==> src/rtl/alu_sched_pkg.sv <==
// rtl/alu_sched_pkg.sv - shared types and constants for the two-requester ALU scheduler
package alu_sched_pkg;

  // Number of requesters this revision of the scheduler and arbiter support
  localparam int NREQ_SUPPORTED = 2;

  typedef enum logic [2:0] {
    OP_ADD = 3'b000,
    OP_SUB = 3'b001,
    OP_INC = 3'b010,
    OP_DEC = 3'b011,
    OP_AND = 3'b100,
    OP_OR  = 3'b101,
    OP_XOR = 3'b110,
    OP_CMP = 3'b111
  } alu_op_e;

  typedef enum logic [1:0] {
    ST_IDLE = 2'd0,
    ST_EXEC = 2'd1,
    ST_RESP = 2'd2
  } state_e;

endpackage

==> src/rtl/alu_rr_arb.sv <==
// rtl/alu_rr_arb.sv - combinational 2-way round-robin grant
module alu_rr_arb
  import alu_sched_pkg::*;
(
  input  logic [NREQ_SUPPORTED-1:0] valid,
  input  logic                      ptr,
  input  logic                      en,
  output logic [NREQ_SUPPORTED-1:0] grant
);

  // Favour the requester at ptr; fall back to the other one only if ptr is idle
  always_comb begin
    grant = '0;
    if (en) begin
      if (valid[ptr]) begin
        grant[ptr] = 1'b1;
      end else if (valid[~ptr]) begin
        grant[~ptr] = 1'b1;
      end
    end
  end

endmodule

==> src/rtl/alu_sched.sv <==
// rtl/alu_sched.sv - shares one registered ALU stage between two requesters
module alu_sched
  import alu_sched_pkg::*;
#(
  parameter int WIDTH = 4,
  parameter int NREQ  = 2
) (
  input  logic                  clk,
  input  logic                  rst_n,
  input  logic [NREQ-1:0]       req_valid,
  output logic [NREQ-1:0]       req_ready,
  input  logic [NREQ*3-1:0]     req_op,
  input  logic [NREQ*WIDTH-1:0] req_a,
  input  logic [NREQ*WIDTH-1:0] req_b,
  output logic [NREQ-1:0]       rsp_valid,
  input  logic [NREQ-1:0]       rsp_ready,
  output logic [WIDTH-1:0]      rsp_y,
  output logic                  rsp_c,
  output logic                  busy
);

  generate
    if (NREQ != NREQ_SUPPORTED) begin : g_nreq_check
      $error("alu_sched: NREQ must be 2 in this revision");
    end
    if (WIDTH < 2) begin : g_width_check
      $error("alu_sched: WIDTH must be at least 2");
    end
  endgenerate

  localparam logic [WIDTH:0] ONE = {{WIDTH{1'b0}}, 1'b1};

  state_e           state;
  logic             ptr;
  logic             id_q;
  alu_op_e          op_q;
  logic [WIDTH-1:0] a_q;
  logic [WIDTH-1:0] b_q;
  logic [NREQ-1:0]  grant;
  logic             gid;
  logic             accept;
  logic             rsp_fire;
  logic [2:0]       sel_op;
  logic [WIDTH-1:0] sel_a;
  logic [WIDTH-1:0] sel_b;
  logic [NREQ-1:0]  own_onehot;
  logic [WIDTH:0]   res;

  alu_rr_arb u_arb (
    .valid (req_valid),
    .ptr   (ptr),
    .en    (state == ST_IDLE),
    .grant (grant)
  );

  // Grant is only ever non-zero in IDLE, so it doubles as the accept strobe
  assign req_ready = grant;
  assign gid       = grant[1];
  assign accept    = |grant;
  assign rsp_fire  = (state == ST_RESP) && rsp_ready[id_q];
  assign busy      = (state != ST_IDLE);

  assign sel_op = req_op[3*int'(gid) +: 3];
  assign sel_a  = req_a[WIDTH*int'(gid) +: WIDTH];
  assign sel_b  = req_b[WIDTH*int'(gid) +: WIDTH];

  // One-hot routing of the response to whichever requester owns the op
  always_comb begin
    own_onehot       = '0;
    own_onehot[id_q] = 1'b1;
  end

  // ALU evaluated at WIDTH+1 bits so the top bit is carry/borrow
  always_comb begin
    res = '0;
    case (op_q)
      OP_ADD:  res = {1'b0, a_q} + {1'b0, b_q};
      OP_SUB:  res = {1'b0, a_q} - {1'b0, b_q};
      OP_INC:  res = {1'b0, a_q} + ONE;
      OP_DEC:  res = {1'b0, b_q} - ONE;
      OP_AND:  res = {1'b0, a_q & b_q};
      OP_OR:   res = {1'b0, a_q | b_q};
      OP_XOR:  res = {1'b0, a_q ^ b_q};
      OP_CMP:  res = {1'b0, ~a_q};
      default: res = '0;
    endcase
  end

  // IDLE -> EXEC -> RESP sequencer; result registers hold until the owner takes them
  always_ff @(posedge clk or negedge rst_n) begin
    if (!rst_n) begin
      state     <= ST_IDLE;
      ptr       <= 1'b0;
      id_q      <= 1'b0;
      op_q      <= OP_ADD;
      a_q       <= '0;
      b_q       <= '0;
      rsp_valid <= '0;
      rsp_y     <= '0;
      rsp_c     <= 1'b0;
    end else begin
      case (state)
        ST_IDLE: begin
          if (accept) begin
            op_q  <= alu_op_e'(sel_op);
            a_q   <= sel_a;
            b_q   <= sel_b;
            id_q  <= gid;
            state <= ST_EXEC;
          end
        end
        ST_EXEC: begin
          rsp_y     <= res[WIDTH-1:0];
          rsp_c     <= res[WIDTH];
          rsp_valid <= own_onehot;
          state     <= ST_RESP;
        end
        ST_RESP: begin
          if (rsp_fire) begin
            rsp_valid <= '0;
            ptr       <= ~id_q;
            state     <= ST_IDLE;
          end
        end
        default: state <= ST_IDLE;
      endcase
    end
  end

endmodule

==> config.mk <==
export PLATFORM = asap7
export DESIGN_NAME = alu_sched
export DESIGN_NICKNAME = d
export VERILOG_FILES = /design/src/rtl/alu_sched_pkg.sv /design/src/rtl/alu_rr_arb.sv /design/src/rtl/alu_sched.sv
export SDC_FILE = /design/constraint.sdc
export NUM_CORES = 1
export LEC_CHECK = 0
export ABC_CLOCK_PERIOD_IN_PS = 260
export BUFFER_PORTS_ARGS = -buffer_cell BUFx2_ASAP7_75t_R
export CAP_MARGIN = 20
export CORE_MARGIN = 1
export CORE_UTILIZATION = 53
export CORNER = BC
export CTS_BUF_LIST = BUFx4_ASAP7_75t_R BUFx8_ASAP7_75t_R
export CTS_CLUSTER_SIZE = 28
export DETAILED_ROUTE_END_ITERATION = 7
export PLACE_DENSITY = 0.77
export SLEW_MARGIN = 20
export SYNTH_ARGS = -nofsm -noshare
export SYNTH_HDL_FRONTEND = slang
export SYNTH_SLANG_ARGS = --single-unit
==> constraint.sdc <==
# times in ps, capacitances in fF
create_clock -name clk -period 260 [get_ports clk]
set_input_delay 52 -clock clk [delete_from_list [all_inputs] [get_ports clk]]
set_output_delay 52 -clock clk [all_outputs]
set_load 2 [all_outputs]
; After elaboration in Yosys (flattened, before gate mapping)
; Index checks and enable logic that the tools add are counted.
[totals]
regBits = 22
elab_cells = 73
[op_classes]
add_sub_neg = 4
multipliers = 1
order_cmp = 6
eq_ne = 11
shift = 3
mux = 20
n_bitwise = 6
n_reduce_logical = 13
[ops]
columns = cell, count
row1 = $pmux W5 S8, 1
row2 = $shiftx A8 B4 Y4, 2
row3 = $eq A3 B3 Y1 const B, 4
row4 = $mux W2, 5
row5 = $mux W1, 9
row6 = $reduce_and A2 Y1, 4
row7 = $eq A3 B2 Y1 const B, 2
row8 = $lt A1 B2 Y1 const B, 3
row9 = $pmux W2 S3, 1
row10 = $shiftx A6 B4 Y3, 1
row11 = $add A4 B1 Y5 const B, 1
row12 = $add A4 B4 Y5, 1
row13 = $sub A4 B1 Y5 const B, 1
row14 = $sub A4 B4 Y5, 1
row15 = $and A4 B4 Y4, 1
row16 = $logic_and A1 B1 Y1, 4
row17 = $ne A2 B2 Y1 const B, 2
row18 = $not A4 Y4, 1
row19 = $or A4 B4 Y4, 1
row20 = $pmux W2 S2, 1
row21 = $reduce_bool A2 Y1, 2
row22 = $xor A4 B4 Y4, 1
row23 = $demux W1 S1, 3
row24 = $eq A3 B1 Y1 const B, 1
row25 = 8 further kinds, 11

; Logic depth before layout (Yosys ltp)
; Gate-level depths: netlist of run 1.
[depth]
word_depth = 11
ltp_mapped = 13
ltp_nobuf = 11

; By module
; A second synthesis of run 1 with hierarchy kept.
[hier_totals]
hier_cells = 242
area_unflattened_um2 = 29.481
[modules_own_cells]
columns = mod, n_inst, cells_per_inst, area_per_inst_um2, seq_area_each_um2
row1 = alu_sched, 1, 238, 29.131, 8.340
row2 = alu_rr_arb, 1, 4, 0.350, 0.000

; Worst setup path before layout of run 1
; Ideal clock, no wire load.
[synth_path]
kind = register -> register
from = register op_q[1]
to = register rsp_c
setup_ps = 14.7
t_arrival_ps = 269.9
path_slack_ps = -24.5
stages_incl_launch_ff = 14
synth_period_minus_slack_ps = 284.5
path_cell_list = DFFASRHQNx1 > BUFx4f > INVx3 > AND3x1 > BUFx2 > NOR2x1 > FAx1 > INVx1 > AND2x2 > MAJx2 > OR4x1 > INVx1 > OA31x2 > OA22x2
[synth_via]
elab_chain_cells = 2
elab_cells_between_ends = 9
[synth_lines]
columns = element, line
row1 = from (decl), alu_sched.sv:36  ; alu_op_e op_q;
row2 = from (signal assigned), alu_sched.sv:105  ; op_q <= alu_op_e'(sel_op);
row3 = "$eq A3 B3 Y1, or another cell as far along", alu_sched.sv:76  ; case (op_q)
row4 = $pmux W5 S8 (*), alu_sched.sv:76
row5 = to (signal assigned), alu_sched.sv:114  ; rsp_c <= res[WIDTH];
row6 = to (decl), alu_sched.sv:18  ; output logic rsp_c,
; Every way passes the cells marked *; elsewhere a longest branch is shown, timed or not.
; A chain may end at the register's enable or synchronous reset.

; Worst setup path in the final report of run 1
; Ends and elaborated chain as after synthesis.

==> impl_metrics.py, run 1 <==
metrics = {
    "timing": {
        "setup_slack_ps": 3.369,
        "finalCritPeriodShare": 0.9870,
        "maxClockFrequency_mhz": 3897,
        "tns_ps": 0,
        "final_max_slew_viol_count": 0,
        "finClkSkew_ps": 2.019,
        "hold_viol_final": 0,
        "slew_headroom": 0.7348,
        "worst_pin_slew_ps": 84.86,
        "rsz0062_at_grt": "yes",
        "min_period_ps": 256.6,
        "setup_violations": 0,
    },
    "floorplan": {
        "fp.dieH_um": 9.372,
        "initial_core_util": 0.5381,
        "placementRows": 27,
        "core_um2": 53.54,
        "pin_count": 38,
        "die_w_um": 9.372,
        "die-area_um2": 87.83,
    },
    "synthesis": {
        "ys_warn_count": 1,
        "ys_top_cells_by_area": "DFFASRHQNx1 (29%), OA21x2 (6.7%), NAND2x1 (6.7%), OA211x2 (6.5%), XNOR2x2 (6.1%)",
        "synth.ff_latch_count": 22,
        "yosysSeqAreaShare": 0.2895,
        "yosysUniqueCellTypes": 37,
        "netlist_area_um2": 28.81,
        "synth_top_cell_area_share": 0.2895,
        "async_flop_share": 1.000,
        "synth_most_common_cell": "INVx1",
        "ys.flop_type": "DFFASRHQNx1",
        "synth_top_cell_by_area": "DFFASRHQNx1",
        "synth.avg_cell_area_um2": 0.1231,
        "synthTopCellsByCount": "INVx1 (35), DFFASRHQNx1 (22), NAND2x1 (22)",
        "synthCells": 234,
    },
    "route": {
        "vias": 2221,
        "top_layer": "M5",
        "wl_per_cell_um": 1.500,
        "dr.pass1.iters": 3,
        "ant_nets": 0,
        "wl_m2_um": 187,
        "wl_um": 525,
        "drc": 0,
        "drtIter0Drc": 57,
        "dr_wl_m3_um": 259,
        "dr_wl_m4_um": 62,
        "vias_per_cell": 6.346,
    },
    "job": {
        "max_cap_violations": 0,
    },
    "placement": {
        "io_buffers": 37,
        "place.gp.congestion": 0.5321,
        "place_inst": 345,
        "dp_hpwl_um": 415.8,
        "pre_cts_ws_ps": -2.798,
    },
    "power": {
        "p_sw_frac": 0.4124,
        "pwr-share-comb": 0.761,
        "power.leakage_nw": 19.38,
        "p_clk_frac": 0.046,
        "seqPwrFrac": 0.193,
        "ir_worst_vdd_mv": 9.182,
        "power.density_mw_per_mm2": 46160,
        "switchingPower_uw": 659.6,
        "p_int_uw": 940.0,
    },
    "grt": {
        "grt_pass1_vias": 2130,
        "globalRouteTotalUtil": 0.07723,
        "overflow": 0,
        "grt_max_degree": 26,
        "grt_first_pass_wirelength_um": 897,
    },
    "setup_path": {
        "start_kind": "flop",
        "cp_max_fo": 4,
        "critPathTopFamily": "simple AND/OR/NAND/NOR gates",
        "r2r_setup_slack_ps": 3,
        "slowest_stage": "DFFASRHQNx1",
        "reg2reg_to": "rsp_c$_DFFE_PN0P_",
        "worst_r2r_path_depth": 11,
        "crit_chain": "INVx6, AND3x4, OA21x2, FAx1, INVx1, AND2x2, MAJx2, OR4x1, INVx1, OA31x2, OA22x2",
        "arrival_ps": 285,
        "endpoint_kind": "flop",
        "critPathBufInv": 3,
        "cp_common_cell": "INVx1",
        "path_class": "reg2reg",
        "required_ps": 288,
        "worstReg2RegStart": "op_q[1]$_DFFE_PN0P_",
        "slowest_delay_ps": 56,
    },
    "outcome": {
        "run_status": "completed",
    },
    "clock_network": {
        "cts_num_sinks": 22,
        "numCtsBuffers": 3,
        "path_clk_slew_ps": 20,
        "cts_htree_levels": 1,
        "clockBufferDepth": 2,
        "cts-root-buf": "BUFx4",
        "cts_tree": "done",
        "clkLatencyLatePin_ps": 40,
    },
    "final_layout": {
        "diodes": 0,
        "drive_gt1_frac": 0.4527,
        "area_delta_synth_final_pct": 20.29,
        "final_cells": 350,
        "final_nets": 328,
    },
    "hold_path": {
        "hp-class": "in2async",
    },
}
## area by class of cell
type	instances	area (µm²)
Inverter	38	1.764
Fill cell	323	18.88
Timing Repair Buffer	55	4.272
Clock buffer	3	0.3062
Tap cell	54	1.575
Sequential cell	22	8.340
Multi-Input combinational cell	155	17.36
Tie cell	22	0.9623
Clock inverter	1	0.07290
## kinds of logic after synthesis
| logic type | Yosys count | share of synthesized area |
|---|---|---|
| simple gates | 70 | 0.2242 |
| compound gates | 65 | 0.2586 |
| buf+inv | 56 | 0.1144 |
| flops | 22 | 0.2895 |
| xor+xnor | 13 | 0.07237 |
| fa+ha+maj | 7 | 0.03947 |
| other cells | 1 | 0.001518 |
## worst max path at each step
stage	cells after the start	to	startpoint
5_1_grt	11	rsp_c$_DFFE_PN0P_	op_q[1]$_DFFE_PN0P_
4_1_cts	11	rsp_c$_DFFE_PN0P_	op_q[1]$_DFFE_PN0P_
2_1_floorplan	13	rsp_c$_DFFE_PN0P_	op_q[1]$_DFFE_PN0P_
6_report	11	rsp_c$_DFFE_PN0P_	op_q[1]$_DFFE_PN0P_
3_5_place_dp	11	rsp_c$_DFFE_PN0P_	op_q[1]$_DFFE_PN0P_
3_3_place_gp	11	rsp_c$_DFFE_PN0P_	op_q[1]$_DFFE_PN0P_
## flip-flops by register name (all words and copies together) (netlist names)
register,cells
rsp_valid,2
b_q,4
rsp_c,1
rsp_y,4
state,2
id_q,1
ptr,1
op_q,3
a_q,4
## routing by layer
metal  vias up  GRT usage
M1         884          -
M2        1206     0.1645
M3         115     0.1622
M4          16    0.02861
M5           0    0.01864
M6           0          0
M7           -          0
## power groups by stage
stage	Clock [mW]	Combinational, mW	Sequential (mW)
4_1_cts	0.0733	1.21	0.309
3_3_place_gp	0	1.19	0.311
6_report	0.0742	1.22	0.309
2_1_floorplan	0	1.10	0.281
3_5_place_dp	0	1.20	0.312
5_1_grt	0.0778	1.26	0.315
## metrics by stage
step	cell area, µm²	util	hold slack (ps)	total power, mW
finish	34.66	0.6473	17.42	1.600
global route	34.66	0.6473	19.28	1.657
CTS	34.57	0.6457	19.84	1.591
detailed placement	34.02	0.6353	46.81	1.514
global placement	34.02	0.6353	46.71	1.504
floorplan	29.87	-	35.10	1.385
## placed cells by master (no fill, tap or decap), types with 4 or more instances in the layout
cell / instances
NOR2x1: 7
AND3x1: 11
OR3x1: 6
AO21x1: 12
BUFx2: 37
AND2x2: 8
TIEHIx1: 22
XNOR2x2: 11
OA211x2: 16
INVx1: 35
MAJx2: 4
DFFASRHQNx1: 22
NAND2x1: 21
OA21x2: 19
BUFx3: 18
## repair_timing
item | CTS | global route
resized for setup | 3 | 0
cloned | 0 | 0
hold buffers | 0 | 0
setup buffers | 0 | 1
endpoints found under the hold margin | 0 | 0
setup endpoints to repair | 3 | 2
pin swaps | 1 | 1
Power figures use the tool's default switching activity.
==> inputs of run 2 (changes only) <==
- CORE_UTILIZATION: 53 -> 51
- PLACE_DENSITY: 0.77 -> 0.75
- RECOVER_POWER: default -> 50
==> run 2 against run 1 <==
Against the previous run:
- via count is 3.0% lower
- utilization is 0.78 points lower
- global-route usage is 0.13 points lower
- power is 0.23% lower
- sequential cell count stayed put
- worst setup slack worse by 1.9 ps
- design area is 0.25% higher
- first-iteration DRC count is 32% lower
- critical path type unchanged
- sequential power hardly changed
- combinational power hardly changed
- routed wire length is 0.95% lower
- die area is 3.1% higher
- highest routed layer unchanged
==> impl_metrics.py, run 2 (synthesized netlist as in run 1, its figures left out) <==
metrics = {
    "timing": {
        "rsz0062_at_grt": "yes",
        "worst_pin_slew_ps": 87.75,
        "tns_ps": 0,
        "finalCritPeriodShare": 0.9943,
        "min_period_ps": 258.5,
        "maxClockFrequency_mhz": 3868,
        "setup_slack_ps": 1.470,
        "setup_violations": 0,
        "final_max_slew_viol_count": 0,
        "finClkSkew_ps": 2.244,
        "hold_viol_final": 0,
        "slew_headroom": 0.7258,
    },
    "final_layout": {
        "final_nets": 329,
        "diodes": 0,
        "seq_area_um2": 8.340,
        "final_util": 0.6396,
        "multi_input_area_um2": 17.31,
        "drive_gt1_frac": 0.4512,
        "final_cell_mix": "BUFx2 (37), INVx1 (35), NAND2x1 (22), DFFASRHQNx1 (22), TIEHIx1 (22)",
        "nFillCells": 301,
        "final_common_cell": "BUFx2",
        "area_delta_synth_final_pct": 20.60,
        "reg_top3": "a_q x4, b_q x4, rsp_y x4",
    },
    "route": {
        "drtIter0Drc": 39,
        "wl_um": 520,
        "vias_per_cell": 6.140,
        "vias": 2155,
        "dr.pass1.iters": 3,
        "drc": 0,
        "wl_per_cell_um": 1.481,
        "dr_wl_m3_um": 246,
        "dr_wl_m4_um": 44,
        "wl_m2_um": 210,
        "ant_nets": 0,
    },
    "power": {
        "power.leakage_nw": 19.46,
        "p_sw_frac": 0.4087,
        "switchingPower_uw": 652.3,
        "ir_worst_vdd_mv": 7.957,
        "total_power_mw": 1.596,
        "power.density_mw_per_mm2": 45930,
        "p_int_uw": 943.6,
        "p_clk_frac": 0.046,
        "seqPwrFrac": 0.192,
        "pwr-share-comb": 0.763,
    },
    "grt": {
        "grt_first_pass_wirelength_um": 886,
        "globalRouteTotalUtil": 0.07590,
        "grt_pass1_vias": 2010,
        "grt_max_degree": 26,
        "overflow": 0,
    },
    "setup_path": {
        "worstReg2RegStart": "op_q[1]$_DFFE_PN0P_",
        "arrival_ps": 286,
        "reg2reg_to": "rsp_c$_DFFE_PN0P_",
        "r2r_setup_slack_ps": 1,
        "cp_max_fo": 4,
        "start_kind": "flop",
        "worst_r2r_path_depth": 11,
        "endpoint_kind": "flop",
        "path_class": "reg2reg",
        "required_ps": 288,
    },
    "floorplan": {
        "placementRows": 27,
        "initial_core_util": 0.5303,
        "fp.dieH_um": 9.516,
        "core_um2": 54.33,
        "pin_count": 38,
        "die-area_um2": 90.55,
        "die_w_um": 9.516,
    },
    "hold_path": {
        "hp-class": "in2async",
    },
    "clock_network": {
        "path_clk_slew_ps": 19,
        "numCtsBuffers": 3,
        "hold_buffers": 0,
        "cts_htree_levels": 1,
        "cts-root-buf": "BUFx4",
        "clkLatencyLatePin_ps": 40,
        "cts_num_sinks": 22,
        "cts_tree": "done",
        "clockBufferDepth": 2,
    },
    "placement": {
        "place.gp.congestion": 0.5237,
        "dp_hpwl_um": 423,
        "pre_cts_ws_ps": -2.012,
        "io_buffers": 37,
    },
    "job": {
        "max_cap_violations": 0,
    },
    "outcome": {
        "run_status": "completed",
    },
}
==> run 2: changes by cell type in the layout (fill, tap and decap cells not counted) <==
cell	previous run	this run
NAND2x2	1	0
BUFx6f	0	1
NAND2x1	21	22
==> run 2: routing by layer <==
| layer | global-route usage | share of wire |
|---|---|---|
| M6 | 0 | 0 |
| M5 | 0.02303 | 0.037 |
| M7 | 0 | 0 |
| M2 | 0.1835 | 0.40 |
| M4 | 0.02205 | 0.085 |
| M3 | 0.1426 | 0.47 |
==> run 2: power by group through the flow <==
stage	clock network [mW]	registers (mW)	logic [mW]
after floorplan	0	0.281	1.10
after global placement	0	0.309	1.20
after detailed placement	0	0.310	1.21
after CTS	0.0739	0.306	1.22
after global routing	0.0783	0.312	1.27
final	0.0727	0.306	1.22
==> run 2: final cells by class <==
type	instances	share of cell area
Clock buffer	3	0.008812
Clock inverter	1	0.002098
Inverter	38	0.05078
Multi-Input combinational cell	155	0.4981
Sequential cell	22	0.2400
Tap cell	54	0.04532
Tie cell	22	0.02770
Timing Repair Buffer	56	0.1272
==> run 2: critical path: stages, from the launching register on <==
cell,delay (ps)
DFFASRHQNx1,56
INVx6,7
AND3x4,19
OA21x2,19
FAx1,16
INVx1,19
AND2x2,20
MAJx2,19
OR4x1,26
INVx1,8
OA31x2,19
OA22x2,16
==> run 2: per-stage QoR <==
| step | hold WS (ps) | std cells | instance area (µm²) |
|---|---|---|---|
| floorplan | 35.10 | 255 | 29.87 |
| global placement | 46.46 | 346 | 34.16 |
| detailed placement | 46.97 | 346 | 34.16 |
| CTS | 20.37 | 351 | 34.74 |
| global route | 20.32 | 351 | 34.74 |
| finish | 20.25 | 351 | 34.74 |
==> run 2: worst max path at each step <==
stage	start	to	slack (ps)	cells after the start
final	op_q[1]$_DFFE_PN0P_	rsp_c$_DFFE_PN0P_	1	11
after detailed placement	op_q[1]$_DFFE_PN0P_	rsp_c$_DFFE_PN0P_	-2	11
after global placement	op_q[1]$_DFFE_PN0P_	rsp_c$_DFFE_PN0P_	-0.5	11
after CTS	op_q[1]$_DFFE_PN0P_	rsp_c$_DFFE_PN0P_	1	11
after global routing	op_q[1]$_DFFE_PN0P_	rsp_c$_DFFE_PN0P_	-4	11
after floorplan	op_q[1]$_DFFE_PN0P_	rsp_c$_DFFE_PN0P_	-11	13
==> run 2: what timing repair did <==
action | in CTS | in global routing
setup buffers | 1 | 0
endpoints found under the setup margin | 2 | 2
pin swaps | 2 | 2
gates resized for setup | 2 | 0
==> inputs of run 3 (changes only) <==
--- a/constraint.sdc
+++ b/constraint.sdc
@@ -4,2 +4,2 @@
 set_output_delay 52 -clock clk [all_outputs]
-set_load 2 [all_outputs]
+set_load 10 [all_outputs]
==> run 3 against run 2 <==
Against the previous run:
- clock power about the same
- routed wire length down 1.5%
- global-route usage down 0.23 points
- first-iteration DRC count down 2.6%
- sequential cell count unchanged
- largest cell class unchanged
- via count up 2.6%
- sequential power about the same
==> impl_metrics.py, run 3 (synthesized netlist as in run 1, its figures left out) <==
metrics = {
    "route": {
        "vias_per_cell": 6.317,
        "wl_um": 512,
        "dr.pass1.iters": 3,
        "dr_wl_m4_um": 49,
        "ant_nets": 0,
        "vias": 2211,
        "wl_m2_um": 203,
        "dr_wl_m3_um": 244,
        "drtIter0Drc": 38,
        "wl_per_cell_um": 1.463,
        "drc": 0,
    },
    "clock_network": {
        "path_clk_slew_ps": 19,
        "cts-root-buf": "BUFx4",
        "clkLatencyLatePin_ps": 40,
        "cts_num_sinks": 22,
        "clockBufferDepth": 2,
        "numCtsBuffers": 3,
        "cts_htree_levels": 1,
        "cts_tree": "done",
    },
    "placement": {
        "place.gp.congestion": 0.5333,
        "place_inst": 345,
        "io_buffers": 37,
        "dp_hpwl_um": 415.9,
        "place_area_um2": 34.07,
    },
    "power": {
        "p_clk_frac": 0.043,
        "total_power_mw": 1.681,
        "p_int_uw": 941.6,
        "power.leakage_nw": 19.38,
        "pwr-share-comb": 0.774,
        "seqPwrFrac": 0.182,
        "ir_worst_vdd_mv": 7.669,
        "p_sw_frac": 0.4399,
        "power.density_mw_per_mm2": 48520,
        "switchingPower_uw": 739.7,
    },
    "grt": {
        "grt_pass1_vias": 1950,
        "grt_max_degree": 24,
        "grt_first_pass_wirelength_um": 864,
        "grtUsagem2": 0.1673,
        "grt.m3_usage": 0.1440,
        "overflow": 0,
        "top_usage_layer": "M2",
        "grt_use_m4": 0.03032,
        "globalRouteTotalUtil": 0.07360,
    },
    "timing": {
        "rsz0062_at_grt": "yes",
        "hold_viol_final": 0,
        "min_period_ps": 259.2,
        "slew_headroom": 0.7276,
        "finalCritPeriodShare": 0.9969,
        "setup_violations": 0,
        "final_max_slew_viol_count": 0,
        "worst_pin_slew_ps": 87.18,
        "finClkSkew_ps": 1.898,
        "hold-worst-slack_ps": 19.58,
        "maxClockFrequency_mhz": 3858,
    },
    "final_layout": {
        "seq_area_um2": 8.340,
        "finalInstanceArea_um2": 34.66,
        "reg_top3": "a_q x4, b_q x4, rsp_y x4",
        "diodes": 0,
        "final_cells": 350,
        "nFillCells": 314,
        "final_nets": 328,
        "drive_gt1_frac": 0.4527,
        "multi_input_area_um2": 17.36,
        "area_delta_synth_final_pct": 20.29,
        "final_cell_mix": "BUFx2 (37), INVx1 (35), DFFASRHQNx1 (22), TIEHIx1 (22), NAND2x1 (21)",
        "final_common_cell": "BUFx2",
    },
    "setup_path": {
        "cp_max_fo": 4,
        "slowest_stage": "DFFASRHQNx1",
        "start_kind": "flop",
        "required_ps": 288,
        "endpoint_kind": "flop",
        "path_class": "reg2reg",
        "arrival_ps": 287,
        "crit_chain": "INVx6, AND3x4, OA21x2, FAx1, INVx1, AND2x2, MAJx2, OR4x1, INVx1, OA31x2, OA22x2",
        "cp_common_cell": "INVx1",
        "r2r_setup_slack_ps": 0.8,
        "critPathTopFamily": "simple AND/OR/NAND/NOR gates",
        "slowest_delay_ps": 56,
        "critPathBufInv": 3,
    },
    "floorplan": {
        "core_um2": 54.33,
        "placementRows": 27,
        "pin_count": 38,
        "fp.dieH_um": 9.516,
        "die_w_um": 9.516,
        "initial_core_util": 0.5303,
        "die-area_um2": 90.55,
    },
    "outcome": {
        "run_status": "completed",
    },
    "job": {
        "max_cap_violations": 0,
    },
    "hold_path": {
        "hp-class": "in2async",
    },
}
run 3: final timing paths:
path,startpoint,to,depth (start not counted)
worst max-delay path,op_q[1]$_DFFE_PN0P_,rsp_c$_DFFE_PN0P_,11
max in group asynchronous,rst_n,b_q[3]$_DFFE_PN0P_,1
worst max register to register,op_q[1]$_DFFE_PN0P_,rsp_c$_DFFE_PN0P_,11
worst min register to register,id_q$_DFFE_PN0P_,id_q$_DFFE_PN0P_,1
worst min-delay path,rst_n,rsp_valid[0]$_DFFE_PN0P_,1
min in group clk,req_b[4],b_q[0]$_DFFE_PN0P_,2
run 3: stage by stage:
stage / setup TNS (ps) / setup slack (ps) / util
2_1_floorplan: -22.41 / -11.38 / -
3_3_place_gp: -0.7479 / -0.7479 / 0.6272
3_5_place_dp: -4.398 / -2.206 / 0.6272
4_1_cts: 0 / 0.1288 / 0.6361
5_1_grt: -3.556 / -2.641 / 0.6380
6_report: 0 / 0.7981 / 0.6380
run 3: area by class of cell:
cell class | instances | share of cell area
multi-input combinational | 155 | 0.5011
sequential | 22 | 0.2406
timing repair buffer | 55 | 0.1233
inverter | 38 | 0.05090
tap | 54 | 0.04544
tie | 22 | 0.02777
clock buffer | 3 | 0.008835
clock inverter | 1 | 0.002103
run 3: routing by layer:
| layer | share of wire | up-vias |
|---|---|---|
| M3 | 0.48 | 100 |
| M5 | 0.029 | 0 |
| M6 | 0 | 0 |
| M1 | - | 884 |
| M2 | 0.40 | 1210 |
| M4 | 0.096 | 17 |
| M7 | 0 | - |
run 3: power groups by stage:
stage          clock, mW  combinational, mW  sequential, mW
3_5_place_dp           0               1.29           0.311
2_1_floorplan          0               1.19           0.283
5_1_grt           0.0773               1.35           0.313
3_3_place_gp           0               1.28           0.310
4_1_cts           0.0739               1.30           0.307
6_report          0.0727               1.30           0.306
run 3: timing repair:
action / 4_1_cts / 5_1_grt
hold buffers: 0 / 0
setup buffers: 1 / 0
resized for setup: 1 / 1
cloned: 0 / 0
pin swaps: 0 / 3
setup endpoints to repair: 2 / 2
